[src/rtl/mem_pkg.sv]
// Shared definitions for the data-memory stage:
// access size codes, FSM states and byte-lane helpers.
package mem_pkg;

    localparam logic [1:0] SZ_BYTE = 2'b00;
    localparam logic [1:0] SZ_HALF = 2'b01;
    localparam logic [1:0] SZ_WORD = 2'b10;

    typedef enum logic [1:0] {
        S_IDLE    = 2'd0,
        S_RD_WAIT = 2'd1,
        S_DONE    = 2'd2
    } state_t;

    // Byte-lane enables for a store of the given size at offset lo.
    function automatic logic [3:0] byte_en(
        input logic [1:0] size,
        input logic [1:0] lo
    );
        logic [3:0] be;
        be = 4'b0000;
        unique case (size)
            SZ_BYTE: be = 4'b0001 << lo;
            SZ_HALF: be = lo[1] ? 4'b1100 : 4'b0011;
            SZ_WORD: be = 4'b1111;
            default: be = 4'b0000;
        endcase
        return be;
    endfunction

    // Illegal size or an address not aligned to the access size.
    function automatic logic misaligned(
        input logic [1:0] size,
        input logic [1:0] lo
    );
        logic bad;
        bad = 1'b0;
        unique case (size)
            SZ_BYTE: bad = 1'b0;
            SZ_HALF: bad = lo[0];
            SZ_WORD: bad = (lo != 2'b00);
            default: bad = 1'b1;
        endcase
        return bad;
    endfunction

endpackage

[src/rtl/ram_be_sp.sv]
// Single-port RAM, synchronous read, four byte-enabled lanes.
// A read in the same cycle as a write returns the old word.
module ram_be_sp #(
    parameter int WORD_ADDR_W = 6,
    parameter int INIT_ZERO   = 1
) (
    input  logic                   clk,
    input  logic                   we,
    input  logic [3:0]             be,
    input  logic [WORD_ADDR_W-1:0] addr,
    input  logic [31:0]            wdata,
    output logic [31:0]            rdata
);

    localparam int DEPTH = 2 ** WORD_ADDR_W;

    if (INIT_ZERO != 0) begin : g_zero
        logic [31:0] mem [DEPTH] = '{default: '0};

        // Lane-masked write and registered read of the old word.
        always_ff @(posedge clk) begin
            for (int i = 0; i < 4; i++) begin
                if (we && be[i]) begin
                    mem[addr][8*i +: 8] <= wdata[8*i +: 8];
                end
            end
            rdata <= mem[addr];
        end
    end else begin : g_undef
        logic [31:0] mem [DEPTH];

        // Lane-masked write and registered read of the old word.
        always_ff @(posedge clk) begin
            for (int i = 0; i < 4; i++) begin
                if (we && be[i]) begin
                    mem[addr][8*i +: 8] <= wdata[8*i +: 8];
                end
            end
            rdata <= mem[addr];
        end
    end

endmodule

[src/rtl/ram_lsu_ctrl.sv]
// Load/store controller around a byte-enabled RAM, with
// sign/zero-extended loads and an LED view of the last word.
module ram_lsu_ctrl
    import mem_pkg::*;
#(
    parameter int WORD_ADDR_W = 6,
    parameter int INIT_ZERO   = 1
) (
    input  logic                   Clk,
    input  logic                   Rst,
    input  logic                   Req,
    input  logic                   Mem_Write,
    input  logic [1:0]             Size,
    input  logic                   Sign_Ext,
    input  logic [WORD_ADDR_W+1:0] Addr,
    input  logic [31:0]            W_Data,
    input  logic [1:0]             LED_Sel,
    output logic                   Busy,
    output logic                   Done,
    output logic                   Misalign,
    output logic [31:0]            R_Data,
    output logic [7:0]             LED
);

    state_t      state_q;
    state_t      state_d;
    logic        accept;
    logic        req_mis;
    logic        ram_we;
    logic [3:0]  ram_be;
    logic [31:0] ram_wdata;
    logic [31:0] ram_rdata;

    logic [1:0]  size_q;
    logic        sext_q;
    logic [1:0]  lo_q;
    logic        mis_q;
    logic [31:0] last_word;
    logic [31:0] r_data_q;
    logic [7:0]  led_q;
    logic [31:0] load_val;
    logic [7:0]  lane_b;
    logic [15:0] lane_h;

    assign req_mis = misaligned(Size, Addr[1:0]);
    assign ram_be  = byte_en(Size, Addr[1:0]);

    // Replicate store data so every enabled lane sees its bytes.
    always_comb begin
        ram_wdata = W_Data;
        unique case (Size)
            SZ_BYTE: ram_wdata = {4{W_Data[7:0]}};
            SZ_HALF: ram_wdata = {2{W_Data[15:0]}};
            default: ram_wdata = W_Data;
        endcase
    end

    ram_be_sp #(
        .WORD_ADDR_W (WORD_ADDR_W),
        .INIT_ZERO   (INIT_ZERO)
    ) u_ram (
        .clk   (Clk),
        .we    (ram_we),
        .be    (ram_be),
        .addr  (Addr[WORD_ADDR_W+1:2]),
        .wdata (ram_wdata),
        .rdata (ram_rdata)
    );

    // State register; reset wins over everything.
    always_ff @(posedge Clk) begin
        if (Rst) begin
            state_q <= S_IDLE;
        end else begin
            state_q <= state_d;
        end
    end

    // Next state, accept strobe and RAM write strobe.
    always_comb begin
        state_d = state_q;
        accept  = 1'b0;
        ram_we  = 1'b0;
        unique case (state_q)
            S_IDLE: begin
                if (Req && !Rst) begin
                    accept = 1'b1;
                    if (req_mis) begin
                        state_d = S_DONE;
                    end else if (Mem_Write) begin
                        ram_we  = 1'b1;
                        state_d = S_DONE;
                    end else begin
                        state_d = S_RD_WAIT;
                    end
                end
            end
            S_RD_WAIT: state_d = S_DONE;
            S_DONE:    state_d = S_IDLE;
            default:   state_d = S_IDLE;
        endcase
    end

    // Capture the request attributes needed after acceptance.
    always_ff @(posedge Clk) begin
        if (Rst) begin
            size_q <= SZ_BYTE;
            sext_q <= 1'b0;
            lo_q   <= 2'b00;
            mis_q  <= 1'b0;
        end else if (accept) begin
            size_q <= Size;
            sext_q <= Sign_Ext;
            lo_q   <= Addr[1:0];
            mis_q  <= req_mis;
        end
    end

    assign lane_b = ram_rdata[8*lo_q +: 8];
    assign lane_h = ram_rdata[16*lo_q[1] +: 16];

    // Select the addressed lane and extend it.
    always_comb begin
        load_val = ram_rdata;
        unique case (size_q)
            SZ_BYTE: load_val = {{24{sext_q & lane_b[7]}}, lane_b};
            SZ_HALF: load_val = {{16{sext_q & lane_h[15]}}, lane_h};
            default: load_val = ram_rdata;
        endcase
    end

    // Latch raw word and extended result when read data is valid.
    always_ff @(posedge Clk) begin
        if (Rst) begin
            last_word <= '0;
            r_data_q  <= '0;
        end else if (state_q == S_RD_WAIT) begin
            last_word <= ram_rdata;
            r_data_q  <= load_val;
        end
    end

    // LED shows the selected byte of the last fetched word.
    always_ff @(posedge Clk) begin
        if (Rst) begin
            led_q <= '0;
        end else begin
            led_q <= last_word[8*LED_Sel +: 8];
        end
    end

    assign Busy     = (state_q != S_IDLE);
    assign Done     = (state_q == S_DONE);
    assign Misalign = Done & mis_q;
    assign R_Data   = r_data_q;
    assign LED      = led_q;

endmodule

[config.mk]
export PLATFORM = ihp-sg13g2
export DESIGN_NAME = ram_lsu_ctrl
export DESIGN_NICKNAME = d
export VERILOG_FILES = /design/src/rtl/mem_pkg.sv /design/src/rtl/ram_be_sp.sv /design/src/rtl/ram_lsu_ctrl.sv
export SDC_FILE = /design/constraint.sdc
export NUM_CORES = 2
export LEC_CHECK = 0
export ABC_CLOCK_PERIOD_IN_PS = 3600
export BUFFER_PORTS_ARGS = -buffer_cell sg13g2_buf_4
export CAP_MARGIN = 15
export CORE_ASPECT_RATIO = 0.8
export CORE_MARGIN = 24
export CORE_UTILIZATION = 67
export CTS_CLUSTER_DIAMETER = 150
export DETAILED_ROUTE_END_ITERATION = 12
export PLACE_DENSITY = 0.88
export SLEW_MARGIN = 10
export SYNTH_ARGS = -nofsm -noshare
export SYNTH_HDL_FRONTEND = slang
export SYNTH_SLANG_ARGS = --single-unit
export TNS_END_PERCENT = 1
[constraint.sdc]
create_clock -name Clk -period 3.6 [get_ports Clk]
set_clock_uncertainty 0.1 [all_clocks]
set_input_delay 0.36 -clock Clk [delete_from_list [all_inputs] [get_ports Clk]]
set_output_delay 0.36 -clock Clk [all_outputs]
set_load 0.05 [all_outputs]
==> out/results.txt <==
Via Count: 73110
Drt drc: 0
Final hold violations: 0
Global-route wire length before repair: 646.7 mm
CTS Hold Buffers Added: 12
Min Hold Slack: 0.1192 ns
Pins Over Slew Limit: 0
Failing checks: fanout limit
Crit path kind: in -> reg
Clk root buf: buf_16
Gr ovfl total: 0
Vias per inst: 7.010
Worst-Skew Late Latency: 0.46 ns
Synthesis Warnings: 1
WL Metal3: 207.3 mm
Post-Route Setup TNS: 0 ns
WL Metal2: 208.2 mm
Max Freq: 337.1 MHz
Die W: 645.1 um
Maximum vdd drop: 7.296 mV
Tot GR Track Use: 0.1667
Initial antenna violation count: 3
Worst Hold Class: in -> reg
Post-CTS sizing: 0
Pwr dens: 269.6 mW/mm^2
Least-Margin Pin Slew: 0.9099 ns
Crit end category: flip-flop
Minimum clock period: 2.967 ns
FF+latch count, synth: 2160
Average wire per standard cell: 43.74 um
Io pins: 92
Critical path arrival: 3.20 ns
Post-place setup slack: 0.5137 ns
Post-CTS Setup Bufs: 0
Pre-antenna DRT Iters: 5
Final estimated routing congestion in global placement: 0.5210
Row Count: 125
DR iter-0 viols: 6545
Distinct cells, synth: 33
CTS tree: done
# clock sinks: 2160
Final Instance Area: 0.2193 mm^2
CTS buffer count: 351
Mean Syn Cell Area: 24.72 um^2
Fraction of the cycle the final worst path needs: 0.8241
H-tree levels: 6
Clk pin slew, worst setup/hold paths: 0.02 ns
Unrepaired setup endpoints after global routing: no
Share of layout cells above drive strength 1: 0.07807
IO buf count: 91
Clk buf depth: 4
Initial Util: 0.6779
Area grow syn2layout: 14.75%
Final WL: 456.2 mm
Largest net degree at the start of global routing: 17
WP data required: 3.83 ns
Chip Height: 525.7 um
Final Power: 59120 uW
Placement Cell Area: 0.2012 mm^2
Max-fanout violation count: 1
Synthesized area: 0.1911 mm^2
HPWL Detailed: 327.7 mm
Setup ws final: 0.6331 ns
Metal4 wire length: 37.39 mm
# nets final: 10440
Well tap count: 0
Post-Syn Instances: 7732
DIE AREA: 0.3391 mm^2
Status: finished, violations left
Post-route ant nets: 0
Vias in the first global route: 73280
Count of final setup violators: 0
Startpoint types: input pin
Slew headroom: 0.6371
CP Max Fanout: 8
Static leakage: 5.694 uW
Maxcap violations: 0
Core Area: 0.2819 mm^2
Sequential fraction of the synthesis area: 0.5537
==> cell usage after synthesis <==
| master | count | area (um^2) |
|---|---|---|
| buf_4 | 279 | 4050 |
| mux4_1 | 143 | 5449 |
| inv_2 | 2 | 14.52 |
| nor3_1 | 16 | 145.2 |
| buf_8 | 283 | 6675 |
| dfrbpq_1 | 2160 | 105800 |
| nor2_1 | 82 | 595.1 |
| or4_1 | 12 | 174.2 |
| a221oi_1 | 214 | 3106 |
| nor2_2 | 79 | 860.0 |
| xor2_1 | 2 | 29.03 |
| nand2_1 | 178 | 1292 |
| a22oi_1 | 368 | 3992 |
| nand4_1 | 24 | 261.3 |
| and4_1 | 2 | 29.03 |
| tiehi | 1 | 7.258 |
| nand3_1 | 92 | 834.6 |
| o21ai_1 | 307 | 2785 |
| and3_1 | 13 | 165.1 |
| buf_1 | 167 | 1212 |
| or3_1 | 2 | 25.40 |
| inv_1 | 31 | 168.7 |
| nand3b_1 | 6 | 76.20 |
| buf_2 | 217 | 1969 |
| buf_16 | 13 | 589.7 |
| or2_1 | 12 | 108.9 |
| nor3_2 | 131 | 2139 |
| a21o_1 | 51 | 647.7 |
| mux2_1 | 2432 | 44130 |
| nor2b_1 | 34 | 308.4 |
| and2_1 | 45 | 408.2 |
| nand2b_1 | 150 | 1361 |
| a21oi_1 | 184 | 1669 |
==> power breakdown <==
part	total [uW]	internal, uW	switching [uW]
Combinational	2440	743	1690
Clock	23600	15900	7760
Sequential	33100	32900	154
==> through the flow <==
step	utilization	cells
floorplan	-	9891
global placement	0.7137	10020
finish	0.7779	10430
CTS	0.7776	10420
detailed placement	0.7137	10020
global route	0.7778	10430
==> critical path, cell delays in order <==
cell           delay [ns]
dlygate4sd3_1        0.37
buf_4                0.11
buf_1                0.36
nor2b_1              0.24
a22oi_1              0.11
or2_1                0.37
buf_2                0.24
buf_1                0.24
nor3_2               0.50
mux2_1               0.27
==> sequential cells by signal, summed over array words and instances, names as in the netlist, 2 cells and up <==
| register | flops |
|---|---|
| LED | 8 |
| R_Data | 32 |
| last_word | 32 |
| lo_q | 2 |
| size_q | 2 |
| state_q | 2 |
| u_ram.g_zero.mem | 2048 |
| u_ram.rdata | 32 |
==> per-layer routing <==
metal	global-route usage	part of all wire
Metal2	0.3783	0.46
Metal3	0.2766	0.45
Metal4	0.01932	0.082
Metal5	0.002601	0.0072
==> worst paths after layout <==
path	from	endpoint	slack, ns	depth (start not counted)
setup / recovery	Size[1]	u_ram.g_zero.mem[34][29]	0.63	10
hold / removal	W_Data[0]	u_ram.g_zero.mem[26][0]	0.12	2
setup reg to reg	state_q[1]	u_ram.g_zero.mem[20][4]	0.89	7
hold reg to reg	last_word[25]	last_word[25]	0.20	2
==> placed cells by master (no fill, tap or decap), types with 4 or more instances in the layout <==
cell type	n
mux4_1	143
buf_2	98
nand2_1	178
or4_1	12
buf_1	876
buf_8	6
a21o_1	51
dlygate4sd3_1	16
nand3_1	92
nor3_1	16
or2_1	12
mux2_1	2432
nand2b_1	150
buf_4	105
dfrbpq_1	2160
tiehi	2160
a21oi_1	184
and3_1	13
inv_1	31
nor2_2	79
nand4_1	24
nor2b_1	34
o21ai_1	307
nand3b_1	6
a22oi_1	368
nor2_1	82
nor3_2	131
a221oi_1	214
and2_1	45
buf_16	393
antennanp	4
==> cells by family after synthesis <==
kind of cell / Yosys count / share of synthesized area
other: 1 / 0.00003798
buffers and inverters: 992 / 0.07681
XOR/XNOR: 2 / 0.0001519
AND/OR/NAND/NOR: 878 / 0.04597
AO/OA/AOI/OAI: 1124 / 0.06385
multiplexers: 2575 / 0.2594
flip-flops: 2160 / 0.5537
==> area by class of cell <==
cell class	instances	area [um^2]
Tie cell	2160	15680
Multi-Input combinational cell	4579	70600
Antenna cell	4	21.77
Sequential cell	2160	105800
Clock buffer	393	17830
Inverter	33	183.3
Timing Repair Buffer	1101	9174
Fill cell	9409	62610
Note: power is estimated with default switching activity, not from simulation.
